===== src/rtl/fib_seq_engine.sv =====
// fib_seq_engine: seeded Fibonacci-style term generator with valid/ready output,
// programmable term count and per-term overflow tracking (wrap or stop).
module fib_seq_engine #(
    parameter int WIDTH  = 16,
    parameter int SEED_W = 4,
    parameter int CNT_W  = 8
) (
    input  logic              clk,
    input  logic              reset,
    input  logic [SEED_W-1:0] seed_in,
    input  logic              load_a,
    input  logic              load_b,
    input  logic              start,
    input  logic [CNT_W-1:0]  term_count,
    input  logic              mode,
    output logic [WIDTH-1:0]  out_data,
    output logic              out_valid,
    input  logic              out_ready,
    output logic              busy,
    output logic              done,
    output logic              overflow
);
    typedef enum logic [1:0] {IDLE, EMIT, DONE} state_t;
    state_t state;
    logic [WIDTH-1:0] seed_a, seed_b, cur, nxt, a_next, b_next;
    logic [CNT_W-1:0] cnt, cnt_max;
    logic [WIDTH:0] sum;
    logic mode_q, cur_bad, nxt_bad, ovf_q;
    // Loads take effect before a same-cycle start so the run sees the new seed.
    assign a_next = load_a ? WIDTH'(seed_in) : seed_a;
    assign b_next = load_b ? WIDTH'(seed_in) : seed_b;
    assign sum = {1'b0, cur} + {1'b0, nxt};
    assign out_data = cur;
    assign out_valid = (state == EMIT) && !(cur_bad && mode_q);
    assign busy = (state != IDLE);
    assign done = (state == DONE);
    assign overflow = ovf_q || ((state == EMIT) && cur_bad);
    always_ff @(posedge clk) begin
        if (reset) begin
            state   <= IDLE;
            seed_a  <= '0;
            seed_b  <= WIDTH'(1);
            cur     <= '0;
            nxt     <= '0;
            cnt     <= '0;
            cnt_max <= '0;
            mode_q  <= 1'b0;
            cur_bad <= 1'b0;
            nxt_bad <= 1'b0;
            ovf_q   <= 1'b0;
        end else begin
            case (state)
                IDLE: begin
                    seed_a <= a_next;
                    seed_b <= b_next;
                    if (start) begin
                        cnt_max <= term_count;
                        mode_q  <= mode;
                        ovf_q   <= 1'b0;
                        cnt     <= '0;
                        cur     <= a_next;
                        nxt     <= b_next;
                        cur_bad <= 1'b0;
                        nxt_bad <= 1'b0;
                        state   <= (term_count == '0) ? DONE : EMIT;
                    end
                end
                EMIT: begin
                    if (cur_bad)
                        ovf_q <= 1'b1;
                    if (cur_bad && mode_q) begin
                        state <= DONE;
                    end else if (out_ready) begin
                        cnt     <= cnt + 1'b1;
                        cur     <= nxt;
                        cur_bad <= nxt_bad;
                        nxt     <= sum[WIDTH-1:0];
                        nxt_bad <= sum[WIDTH] | cur_bad | nxt_bad;
                        if (cnt == cnt_max - 1'b1)
                            state <= DONE;
                    end
                end
                DONE: state <= IDLE;
                default: state <= IDLE;
            endcase
        end
    end
endmodule


===== config.mk =====
export PLATFORM = ihp-sg13g2
export DESIGN_NAME = fib_seq_engine
export DESIGN_NICKNAME = d
export VERILOG_FILES = /design/src/rtl/fib_seq_engine.sv
export SDC_FILE = /design/constraint.sdc
export NUM_CORES = 1
export LEC_CHECK = 0
export ABC_AREA = 0
export BUFFER_PORTS_ARGS = -buffer_cell sg13g2_buf_2
export CAP_MARGIN = 20
export CORE_MARGIN = 20
export CORE_UTILIZATION = 60
export DETAILED_ROUTE_END_ITERATION = 7
export PLACE_DENSITY = 0.82
export SETUP_SLACK_MARGIN = 0.2
export SYNTH_ARGS = -nofsm -noshare
export SYNTH_HDL_FRONTEND = slang
export SYNTH_SLANG_ARGS = --single-unit

===== constraint.sdc =====
create_clock -name clk -period 2.8 [get_ports clk]
set_clock_uncertainty 0.2 [all_clocks]
set_input_delay 0.14 -clock clk [delete_from_list [all_inputs] [get_ports clk]]
set_output_delay 0.14 -clock clk [all_outputs]
set_load 0.1 [all_outputs]

---- Word level (Yosys, flattened, before mapping) ----
Index checks and enable logic that the tools add are counted.
word-level totals
  register bits ........................... 86
  input port bits ......................... 19
  output and inout bits ................... 20
  logic and storage cells ................. 67
operators by class
  $add $sub $neg .......................... 3
  eq/ne operators ......................... 9
  multiplexer cells ....................... 29
  bitwise gates (word level) .............. 2
  reduce and logical (&&, ||, !) cells .... 13
operators by type and width
  cell                                                                 count
  16-bit two-way mux                                                   8
  16-bit case mux with 2 select lines                                  2
  8-bit two-way mux                                                    3
  16-bit by 16-bit adder with 17-bit output                            1
  8-bit case mux with 2 select lines                                   1
  2-bit two-way mux                                                    5
  8-bit by 1-bit adder with 8-bit output (second input constant)       1
  8-bit == test                                                        1
  8-bit zero test                                                      1
  2-bit != test (second input constant)                                4
  8-bit by 1-bit subtractor with 8-bit output (second input constant)  1
  1-bit two-way mux                                                    6
  1-bit case mux with 2 select lines                                   3
  3-bit AND reduction                                                  2
  2-bit case mux with 2 select lines                                   1
  4-bit AND reduction                                                  1
  2-bit nonzero test                                                   2
  1-bit logical AND                                                    3
  3-bit by 1-bit != test with 1-bit output (second input constant)     1
  3-bit by 2-bit != test with 1-bit output (second input constant)     1
  2-bit by 1-bit == test with 1-bit output (second input constant)     1
  2-bit == test (second input constant)                                1
  2-bit zero test                                                      1
  1-bit bitwise OR                                                     2
  3 further kinds                                                      3

---- Longest topological paths before layout ----
Gate-level depths: netlist (run 1).
  depth in word-level cells ............... 6
  mapped depth ............................ 10
  depth with buffers taken out ............ 8

---- Worst setup path before layout (run 1) ----
OpenSTA, ideal clock, no wires.
  path kind ............................... flip-flop to flip-flop
  start ................................... register cur[4], in the netlist out_data[4]
  end ..................................... register nxt[11]
  library setup time ...................... 0.123 ns
  arrival ................................. 1.705 ns
  required time ........................... 2.477 ns
  slack ................................... 0.772 ns
  cell stages (with the launch flop) ...... 11
  buffers on the path ..................... 2
  period minus slack after synthesis ...... 2.028 ns
  cell sequence ........................... dfrbpq_1 buf_8 xor2_1 and2_1 nand4_1 and3_1 buf_4 a221oi_1 or3_1 a21o_1 a21oi_2
on the way
  longest elaborated chain between the ends .. 4
ends and longest elaborated chain
  what                                       RTL line  RTL
  start, declared                            25        logic [WIDTH-1:0] seed_a, seed_b, cur, nxt, a_next, b_next;
  start signal, assigned                     61        cur <= a_next;
  start signal, assigned                     75        cur <= nxt;
  16-bit by 16-bit adder with 17-bit output  32        assign sum = {1'b0, cur} + {1'b0, nxt};
  16-bit two-way mux                         73        end else if (out_ready) begin
  16-bit two-way mux                         71        if (cur_bad && mode_q) begin
  16-bit case mux with 2 select lines        52        case (state)
  end signal, assigned                       62        nxt <= b_next;
  end signal, assigned                       77        nxt <= sum[WIDTH-1:0];
  end, declared                              25
No other way between the ends. The select of a mux whose other input is x is not followed.
A chain may end at the register's enable or synchronous reset.

---- Worst setup path after layout (run 1) ----
  start ................................... register state[1]
  end ..................................... register seed_a[0]
on the way
  longest elaborated chain between the ends .. 1
ends and longest elaborated chain
  what                    RTL line  RTL
  start, declared         24        state_t state;
  start signal, assigned  65        state <= (term_count == '0) ? DONE : EMIT;
  2-bit zero test         52
  end signal, assigned    54        seed_a <= a_next;
  end, declared           25
No other way between the ends.

==> flow_metrics.py, run 1 <==
metrics = {
    "outcome": {
        "status": "finished with violations",
        "failed_checks": "fanout limit",
    },
    "layout": {
        "fill_cells": 667,
        "finish.net_count": 782,
        "final_cell_area_um2": 10700,
        "most_frequent_cells_in_the_layout": "86 x sg13g2_dfrbpq_1, 86 x sg13g2_tiehi, 73 x sg13g2_nand2_1, 57 x sg13g2_a21oi_1, 55 x sg13g2_nor2_1",
        "area.sequential_um2": 4210,
        "antennaDiodeCount": 0,
        "multi_input_comb_area_um2": 4190,
        "layout_area_overhead_pct": 18.1,
        "post_route_cells_drive_above_1_share": 0.0778,
    },
    "setup_path": {
        "critical_path_sink": "seed_a[0]$_SDFFE_PP0P_",
        "timing.critical_path.slowest_stage_cell": "sg13g2_dlygate4sd3_1",
        "r2r.worst_path.cells": 7,
        "critical_path.reg2reg.startpoint": "state[1]$_SDFFE_PP0P_",
        "r2r-end": "seed_a[0]$_SDFFE_PP0P_",
        "required_ns": 2.82,
        "max_stage_delay_ns": 0.39,
        "worstPathCellList": "nor2_2 > buf_1 > buf_1 > nand3_1 > dlygate4sd3_1 > a21oi_1 > dlygate4sd3_1",
        "ff2ff_setup_slack_ns": 0.78,
        "critPathCaptureType": "register",
        "crit_path_start_kind": "register",
        "critical_path_arrival_ns": 2.04,
        "crit_type": "register to register",
        "worstSetupStartpoint": "state[1]$_SDFFE_PP0P_",
        "crit_fanout": 8,
    },
    "clocking": {
        "htree_levels": 4,
        "total_clock_buffers_created_by_cts": 17,
        "worstSkewPairLatency_ns": 0.34,
        "clock_tree.root_cell": "sg13g2_buf_4",
        "cts_resized": 0,
        "clock_path_buffers": 2,
        "cts_setup_buffers": 0,
        "clock_pin_transition_on_the_worst_setup_and_hold_timing_paths_ns": 0.04,
        "tritoncts_num_sinks": 86,
        "tritoncts_clock_tree": "built",
    },
    "place": {
        "globalplace.congestion": 0.479,
        "placement.io_buffers": 38,
        "place.detailed.hpwl_um": 12700,
        "place_area_um2": 9860,
    },
    "yosys": {
        "ys_top_cells_by_area": "sg13g2_dfrbpq_1 46%, sg13g2_nand2_1 5.8%, sg13g2_a21oi_1 5.7%",
        "synth_flop_cell": "sg13g2_dfrbpq_1",
        "netlist_instances": 594,
        "syn_avg_cell_area_um2": 15.3,
        "ff_latch_count_synth": 86,
        "synth_sequential_area_ratio": 0.463,
        "yosysUniqueCellTypes": 35,
        "netlist_area_um2": 9100,
        "yosysTopAreaCell": "sg13g2_dfrbpq_1",
        "synthesis.yosys.warnings": 1,
        "synth.top_cell.area_share": 0.463,
    },
    "floorplanning": {
        "floorplan.die.height_um": 163,
        "initial_utilization": 0.632,
        "die_w_um": 163,
        "core_area_um2": 14400,
        "row_count": 31,
        "boundaryPins": 39,
        "die_footprint_um2": 26600,
        "tapCellCount": 0,
    },
    "timing": {
        "slew_headroom": 0.844,
        "min_period_over_period": 0.722,
        "period_minus_slack_ns": 2.02,
        "fmax_mhz": 494,
        "number_of_max_fanout_violations_in_the_final_report": 1,
        "final_hold_viol_count": 0,
        "grt_setup_unrepaired": "no",
        "hold_ws_ns": 0.0727,
        "maxSlewViolCount": 0,
        "worst_pin_slew_ns": 0.392,
        "final-setup-viol-count": 0,
        "timing.setup.tns_ns": 0,
    },
    "hold_path": {
        "worstHoldPathType": "register to register",
        "timing.hold.worst.start": "seed_a[15]$_SDFFE_PP0P_",
    },
    "global_route": {
        "gr-usage-all-layers": 0.0907,
        "grt_overflow": 0,
        "grt_max_degree": 17,
        "first_global_vias": 4476,
        "number_of_antenna_violations_at_the_first_check_in_global_routing": 0,
        "grt_pass1_wl_um": 27800,
    },
    "power": {
        "power.share.switching": 0.269,
        "seqPwrFrac": 0.552,
        "logic_gate_share_of_total_power": 0.218,
        "vdd_ir_drop_max_uv": 4510,
        "p_clk_frac": 0.230,
        "static-leakage-power_uw": 0.284,
        "power_per_standard_cell_area_nw_per_um2": 317,
        "power.net_switching_uw": 916,
        "internal_power_uw": 2490,
    },
    "job": {
        "timing.max_cap.violations": 0,
    },
    "detailed_routing": {
        "metal2Wirelength_um": 8760,
        "wl_metal3_um": 7370,
        "wl_per_cell_um": 22.0,
        "drcViolationCount": 0,
        "detail-route-antenna-nets": 0,
        "detailedRoute.firstPassIterationCount": 4,
        "routed-via-count": 4538,
        "metal4RoutedLength_um": 852,
        "detail_route.vias_per_cell": 5.89,
        "wl_um": 17000,
        "initialDrtViolationCount": 324,
    },
}
-- cell families after synthesis --
kind of cell | share of synthesized area
AND/OR/NAND/NOR | 0.235
AO/OA/AOI/OAI | 0.160
flip-flops | 0.463
buffers and inverters | 0.0755
XOR/XNOR | 0.0558
multiplexers | 0.00997
other | 0.000797
-- final cells by class --
type	instances	area share
Clock buffer	17	0.0365
Sequential cell	86	0.392
Clock inverter	10	0.00506
Timing Repair Buffer	110	0.103
Tie cell	86	0.0581
Multi-Input combinational cell	434	0.390
Inverter	28	0.0147
-- synthesized netlist by cell type (4+ instances only) --
cell type         n
sg13g2_xnor2_1   23
sg13g2_nand4_1    5
sg13g2_nand3_1   21
sg13g2_nand2_1   73
sg13g2_a22oi_1   13
sg13g2_mux2_1     5
sg13g2_nor2_1    55
sg13g2_nor3_1    37
sg13g2_xor2_1    12
sg13g2_a21o_1     8
sg13g2_o21ai_1   35
sg13g2_and2_1    30
sg13g2_buf_8      8
sg13g2_inv_1     27
sg13g2_or2_1      5
sg13g2_a221oi_1  24
sg13g2_a21oi_1   57
sg13g2_buf_4      4
sg13g2_nor2b_1   12
sg13g2_nand2b_1   4
sg13g2_dfrbpq_1  86
sg13g2_buf_1     29
-- worst max-delay path, delay by kind of cell (launching register included) --
kind	cells	cell delay, ns
AO/OA/AOI/OAI	1	0.07
buffers and inverters	4	1.21
flip-flops	1	0.22
AND/OR/NAND/NOR	2	0.20
-- sequential cells by signal (all words and copies together), names as in the netlist --
name and count:
cnt 8, cnt_max 8, cur_bad 1, mode_q 1, nxt 16, nxt_bad 1
out_data 16, ovf_q 1, seed_a 16, seed_b 16, state 2
-- metal layers --
layer / part of all wire / GRT usage / vias up
Metal5: 0.00082 / 0 / -
Metal4: 0.050 / 0.00121 / 2
Metal3: 0.43 / 0.136 / 165
Metal2: 0.52 / 0.238 / 2013
Metal1: - / - / 2358
-- timing repair --
| action | CTS | global route |
|---|---|---|
| hold buffers | 27 | 0 |
| endpoints found under the setup margin | 0 | 0 |
| hold endpoints to repair | 26 | 0 |
-- through the flow --
step | setup WS (ns) | cells | utilization | power [uW]
finish | 0.777 | 771 | 0.746 | 3400
global route | 0.642 | 771 | 0.746 | 3540
CTS | 0.800 | 771 | 0.746 | 3400
detailed placement | 0.866 | 717 | 0.685 | 2600
global placement | 0.940 | 717 | 0.685 | 2580
floorplan | 0.772 | 679 | - | 2480
-- power groups by stage --
stage / combinational, uW / sequential, uW / clock (uW)
after detailed placement: 701 / 1900 / 0
after CTS: 734 / 1880 / 793
after global routing: 809 / 1890 / 840
after floorplan: 509 / 1970 / 0
final: 743 / 1880 / 782
after global placement: 685 / 1890 / 0
-- worst min path at each step --
stage / slack, ns / end / cells after the start
final: 0.07 / seed_a[15]$_SDFFE_PP0P_ / 1
after global routing: 0.08 / seed_a[15]$_SDFFE_PP0P_ / 1
after CTS: 0.08 / seed_a[15]$_SDFFE_PP0P_ / 1
after detailed placement: 0.06 / seed_a[15]$_SDFFE_PP0P_ / 1
after global placement: 0.06 / seed_a[13]$_SDFFE_PP0P_ / 1
after floorplan: 0.05 / cnt_max[0]$_SDFFE_PP0P_ / 2
No activity file was read; power rests on OpenSTA's default activity.
==> run 2: changes to the inputs <==
==> constraint.sdc (replaced) <==
create_clock -name clk -period 1.9 [get_ports clk]
set_clock_uncertainty 0.2 [all_clocks]
set_input_delay 0.095 -clock clk [delete_from_list [all_inputs] [get_ports clk]]
set_output_delay 0.095 -clock clk [all_outputs]
set_load 0.1 [all_outputs]
==> run 2 against run 1 <==
The run still ends with fanout limit unresolved. Power increased by 51%. Global-route usage increased by 0.39 points. Via count increased by 6.8%. Non-clock buffer count increased by 41. Worst setup slack worse by 0.67 ns. Sequential power up 48%. Cell area up 4.5%. Highest routed layer unchanged. Sequential share of layout area fell by 1.4 points.
==> flow_metrics.py, run 2 (synthesized netlist as in run 1, its figures left out) <==
metrics = {
    "setup_path": {
        "required_ns": 1.91,
        "crit_fanout": 4,
        "crit_type": "register to register",
        "timing.critical_path.max_delay_family": "compound AO/OA/AOI/OAI gates",
        "timing.critical_path.slowest_stage_cell": "sg13g2_o21ai_1",
        "max_stage_delay_ns": 0.21,
        "worstPathCellList": "a22oi_1 > o21ai_1 > nand4_1 > and3_2 > a221oi_1 > buf_2 > nor3_1 > a221oi_1 > a21oi_1",
        "crit_path_start_kind": "register",
        "ff2ff_setup_slack_ns": 0.11,
        "critical_path_arrival_ns": 1.81,
        "worstPathBufferInverterCount": 1,
        "critical_path.most_common_cell": "sg13g2_a221oi_1",
        "critPathCaptureType": "register",
    },
    "timing": {
        "postLayoutSetupSlackWorst_ns": 0.108,
        "number_of_max_fanout_violations_in_the_final_report": 1,
        "hold_ws_ns": 0.0730,
        "final_hold_viol_count": 0,
        "min_period_over_period": 0.943,
        "worst_pin_slew_ns": 0.356,
        "timing.setup.tns_ns": 0,
        "maxSlewViolCount": 0,
        "final-setup-viol-count": 0,
        "grt_setup_unrepaired": "yes",
        "period_minus_slack_ns": 1.79,
        "slew_headroom": 0.858,
        "fmax_mhz": 558,
    },
    "global_route": {
        "number_of_antenna_violations_at_the_first_check_in_global_routing": 0,
        "grt_overflow": 0,
        "grt_max_degree": 17,
        "grt_pass1_wl_um": 29000,
        "first_global_vias": 4594,
        "gr-usage-all-layers": 0.0946,
    },
    "clocking": {
        "total_clock_buffers_created_by_cts": 17,
        "htree_levels": 4,
        "clock_tree.root_cell": "sg13g2_buf_4",
        "clock_path_buffers": 2,
        "tritoncts_clock_tree": "built",
        "worstSkewPairLatency_ns": 0.34,
        "tritoncts_num_sinks": 86,
        "clock_pin_transition_on_the_worst_setup_and_hold_timing_paths_ns": 0.04,
    },
    "detailed_routing": {
        "metal4RoutedLength_um": 1110,
        "initialDrtViolationCount": 340,
        "wl_um": 18400,
        "metal2Wirelength_um": 9570,
        "routed-via-count": 4846,
        "wl_per_cell_um": 22.6,
        "drcViolationCount": 0,
        "top_layer": "Metal5",
        "detail_route.vias_per_cell": 5.94,
        "detailedRoute.firstPassIterationCount": 5,
        "wl_metal3_um": 7730,
        "detail-route-antenna-nets": 0,
    },
    "power": {
        "static-leakage-power_uw": 0.272,
        "power_per_standard_cell_area_nw_per_um2": 459,
        "total_power_uw": 5150,
        "vdd_ir_drop_max_uv": 7080,
    },
    "floorplanning": {
        "initial_utilization": 0.632,
        "floorplan.die.height_um": 163,
        "die_footprint_um2": 26600,
        "boundaryPins": 39,
        "die_w_um": 163,
        "tapCellCount": 0,
        "core_area_um2": 14400,
        "row_count": 31,
    },
    "outcome": {
        "failed_checks": "fanout limit",
        "status": "finished with violations",
    },
    "layout": {
        "most_frequent_cells_in_the_layout": "86 x sg13g2_tiehi, 77 x sg13g2_buf_1, 73 x sg13g2_nand2_1, 70 x sg13g2_dfrbpq_1, 56 x sg13g2_a21oi_1",
        "area.sequential_um2": 4240,
        "mostFrequentLayoutCell": "sg13g2_tiehi",
        "finish.net_count": 823,
        "post_route_cells_drive_above_1_share": 0.115,
        "antennaDiodeCount": 0,
        "fill_cells": 591,
        "final_cell_count_no_fill": 816,
        "multi_input_comb_area_um2": 4240,
        "layout_area_overhead_pct": 23.4,
    },
    "place": {
        "place.detailed.hpwl_um": 12900,
        "globalplace.congestion": 0.516,
        "placement.io_buffers": 38,
        "dp.cells": 720,
        "pre_cts_ws_ns": 0.115,
    },
    "hold_path": {
        "worstHoldPathType": "register to register",
    },
    "job": {
        "timing.max_cap.violations": 0,
    },
}
run 2: repair_timing:
item / 4_1_cts / 5_1_grt
cloned: 0 / 0
setup buffers: 13 / 21
endpoints found under the setup margin: 9 / 38
resized for setup: 9 / 15
endpoints found under the hold margin: 38 / 0
hold buffers: 31 / 0
pin swaps: 12 / 27
run 2: final cells by class:
type                            count  area share
Clock buffer                       21      0.0375
Clock inverter                     10     0.00485
Inverter                           28      0.0141
Multi-Input combinational cell    434       0.377
Sequential cell                    86       0.378
Tie cell                           86      0.0556
Timing Repair Buffer              151       0.133
run 2: per-layer routing:
layer | up-vias | track usage
Metal5 | - | 0
Metal4 | 2 | 0.000517
Metal3 | 237 | 0.139
Metal2 | 2163 | 0.253
Metal1 | 2444 | -
run 2: final timing paths:
path,cells after the start,end,from
setup / recovery,9,nxt[12]$_SDFFE_PP0P_,nxt[0]$_SDFFE_PP0P_
hold / removal,1,seed_b[12]$_SDFFE_PP0P_,seed_b[12]$_SDFFE_PP0P_
setup reg to reg,9,nxt[12]$_SDFFE_PP0P_,nxt[0]$_SDFFE_PP0P_
hold reg to reg,1,seed_b[12]$_SDFFE_PP0P_,seed_b[12]$_SDFFE_PP0P_
run 2: per-stage QoR:
| stage | utilization | cell area, um^2 |
|---|---|---|
| floorplan | - | 9770 |
| global route | 0.780 | 11200 |
| finish | 0.780 | 11200 |
| CTS | 0.765 | 11000 |
| detailed placement | 0.689 | 9920 |
| global placement | 0.689 | 9920 |
run 2: report_power, final:
group | total, uW | internal, uW | switching (uW)
sequential | 2780 | 2660 | 123
clock | 1160 | 675 | 485
combinational | 1210 | 432 | 778
total | 5150 | 3760 | 1390
run 2: worst reg2reg max path: cells and delay by family, from the launching register on:
kind            cells  stage delay [ns]
simple gates        3             0.43
compound gates      5             0.70
buf+inv             1             0.14
flops               1             0.19
==> run 3: changes to the inputs <==
--- a/config.mk
+++ b/config.mk
@@ -8,6 +8,7 @@
 export ABC_AREA = 0
 export BUFFER_PORTS_ARGS = -buffer_cell sg13g2_buf_2
 export CAP_MARGIN = 20
+export CORE_ASPECT_RATIO = 0.7
 export CORE_MARGIN = 20
 export CORE_UTILIZATION = 60
 export DETAILED_ROUTE_END_ITERATION = 7
==> run 3 against run 2 <==
The flow still finishes with violations (fanout limit). First-iteration DRC count increased by 5.9%. Die area increased by 0.59%. Final cell count decreased by 1.1%. Worst setup slack improved by 0.028 ns. Hold slack got worse by 0.057 ns. Core utilization increased by 1.2 points. Critical path depth decreased by 1. Wire length increased by 6.6%. Cell area increased by 1.8%. Clock power increased by 64%.
==> flow_metrics.py, run 3 (synthesized netlist as in run 1, its figures left out) <==
metrics = {
    "layout": {
        "layout_area_overhead_pct": 25.6,
        "antennaDiodeCount": 0,
        "most_frequent_cells_in_the_layout": "86 x sg13g2_tiehi, 75 x sg13g2_buf_1, 72 x sg13g2_nand2_1, 71 x sg13g2_dfrbpq_1, 55 x sg13g2_a21oi_1",
        "mostFrequentLayoutCell": "sg13g2_tiehi",
        "finish.net_count": 813,
        "post_route_cells_drive_above_1_share": 0.115,
    },
    "detailed_routing": {
        "metal2Wirelength_um": 9780,
        "detail-route-antenna-nets": 0,
        "wl_metal3_um": 8540,
        "metal4RoutedLength_um": 1180,
        "routed-via-count": 4883,
        "drcViolationCount": 0,
        "detail_route.vias_per_cell": 6.05,
        "initialDrtViolationCount": 360,
        "wl_um": 19600,
        "wl_per_cell_um": 24.3,
        "detailedRoute.firstPassIterationCount": 5,
    },
    "power": {
        "static-leakage-power_uw": 0.266,
        "vdd_ir_drop_max_uv": 10800,
        "power_per_standard_cell_area_nw_per_um2": 513,
    },
    "place": {
        "place.detailed.hpwl_um": 14100,
        "pre_cts_ws_ns": 0.00670,
        "placement.io_buffers": 38,
        "globalplace.congestion": 0.503,
    },
    "setup_path": {
        "crit_type": "register to register",
        "required_ns": 1.88,
        "worstPathCellList": "xor2_1 > and2_1 > nand4_1 > nand4_1 > a221oi_1 > nor3_2 > mux2_1 > nand2_1",
        "r2r.worst_path.cells": 8,
        "crit_fanout": 8,
        "crit_path_start_kind": "register",
        "critical_path.reg2reg.startpoint": "nxt[6]$_SDFFE_PP0P_",
        "r2r-end": "nxt[15]$_SDFFE_PP0P_",
        "worstSetupStartpoint": "nxt[6]$_SDFFE_PP0P_",
        "critPathCaptureType": "register",
        "critical_path_sink": "nxt[15]$_SDFFE_PP0P_",
        "critical_path.most_common_cell": "sg13g2_nand4_1",
        "timing.critical_path.slowest_stage_cell": "sg13g2_dfrbpq_2",
        "max_stage_delay_ns": 0.23,
        "ff2ff_setup_slack_ns": 0.14,
        "critical_path_arrival_ns": 1.74,
    },
    "timing": {
        "period_minus_slack_ns": 1.76,
        "fmax_mhz": 567,
        "slew_headroom": 0.885,
        "timing.setup.tns_ns": 0,
        "maxSlewViolCount": 0,
        "min_period_over_period": 0.929,
        "grt_setup_unrepaired": "yes",
        "postLayoutSetupSlackWorst_ns": 0.135,
        "number_of_max_fanout_violations_in_the_final_report": 1,
        "final_hold_viol_count": 0,
        "final-setup-viol-count": 0,
        "worst_pin_slew_ns": 0.288,
    },
    "floorplanning": {
        "initial_utilization": 0.631,
        "tapCellCount": 0,
        "core_area_um2": 14400,
        "die_w_um": 187,
        "boundaryPins": 39,
        "die_footprint_um2": 26800,
        "row_count": 26,
        "floorplan.die.height_um": 143,
    },
    "global_route": {
        "gr-usage-all-layers": 0.0995,
        "first_global_vias": 4718,
        "grt_pass1_wl_um": 30600,
        "grt_overflow": 0,
        "number_of_antenna_violations_at_the_first_check_in_global_routing": 0,
        "grt_max_degree": 17,
    },
    "outcome": {
        "failed_checks": "fanout limit",
        "status": "finished with violations",
    },
    "clocking": {
        "tritoncts_num_sinks": 86,
        "worstSkewPairLatency_ns": 0.30,
        "clock_pin_transition_on_the_worst_setup_and_hold_timing_paths_ns": 0.03,
        "clock_tree.root_cell": "sg13g2_buf_8",
        "tritoncts_clock_tree": "built",
        "htree_levels": 4,
        "clock_path_buffers": 2,
        "total_clock_buffers_created_by_cts": 17,
    },
    "job": {
        "timing.max_cap.violations": 0,
    },
    "hold_path": {
        "worstHoldPathType": "input pin to register",
        "whs_path_depth": 5,
    },
}
[run 3: cell count changes in the layout (fill, tap and decap cells not counted), sizes merged]
cell         change
dlygate4sd3      -7
buf              -2
[run 3: report_power, final]
group | internal, uW | switching [uW]
registers | 2660 | 130
logic | 402 | 775
clock network | 1300 | 599
total | 4370 | 1500
[run 3: worst min path at each step]
stage / to / from / slack, ns
4_1_cts: state[1]$_SDFFE_PP0P_ / out_ready / 0.04
3_3_place_gp: seed_a[14]$_SDFFE_PP0P_ / seed_a[14]$_SDFFE_PP0P_ / 0.06
5_1_grt: out_data[15]$_SDFFE_PP0P_ / out_ready / 0.01
6_report: out_data[15]$_SDFFE_PP0P_ / out_ready / 0.02
3_5_place_dp: seed_a[15]$_SDFFE_PP0P_ / seed_a[15]$_SDFFE_PP0P_ / 0.07
2_1_floorplan: cnt_max[0]$_SDFFE_PP0P_ / term_count[0] / 0.0008
[run 3: what timing repair did]
action	CTS	global route
pin swaps	9	28
hold endpoints to repair	32	0
hold buffers	24	0
setup buffers	10	22
setup endpoints to repair	15	27
cloned	0	0
resized for setup	6	14
[run 3: cell type report]
type / instances / area, um^2
tie cells: 86 / 624
multi-input cells: 434 / 4240
fillers: 584 / 3000
flip-flops and latches: 86 / 4240
inverters: 28 / 158
clock buffers: 22 / 786
clock inverters: 10 / 54.4
repair buffers: 141 / 1330
[run 3: critical path, delay by kind of cell, from the launching register on]
kind,cells,cell delay (ns)
xor+xnor,1,0.18
flops,1,0.23
simple gates,5,0.71
compound gates,1,0.12
mux,1,0.20
[run 3: per-stage QoR]
stage / cell area, um^2 / hold WS [ns] / utilization / total power [uW] / std cells
floorplan: 9770 / 0.000757 / - / 3660 / 679
global placement: 9910 / 0.0644 / 0.687 / 3820 / 719
detailed placement: 9910 / 0.0662 / 0.687 / 3860 / 719
CTS: 11200 / 0.0373 / 0.778 / 5830 / 785
global route: 11400 / 0.0144 / 0.792 / 6070 / 807
finish: 11400 / 0.0162 / 0.792 / 5870 / 807
[run 3: routing by layer]
| layer | vias up | track usage | part of all wire |
|---|---|---|---|
| Metal5 | - | 0.000771 | 0.0066 |
| Metal4 | 15 | 0.000175 | 0.060 |
| Metal3 | 219 | 0.157 | 0.44 |
| Metal2 | 2220 | 0.254 | 0.50 |
| Metal1 | 2429 | - | - |
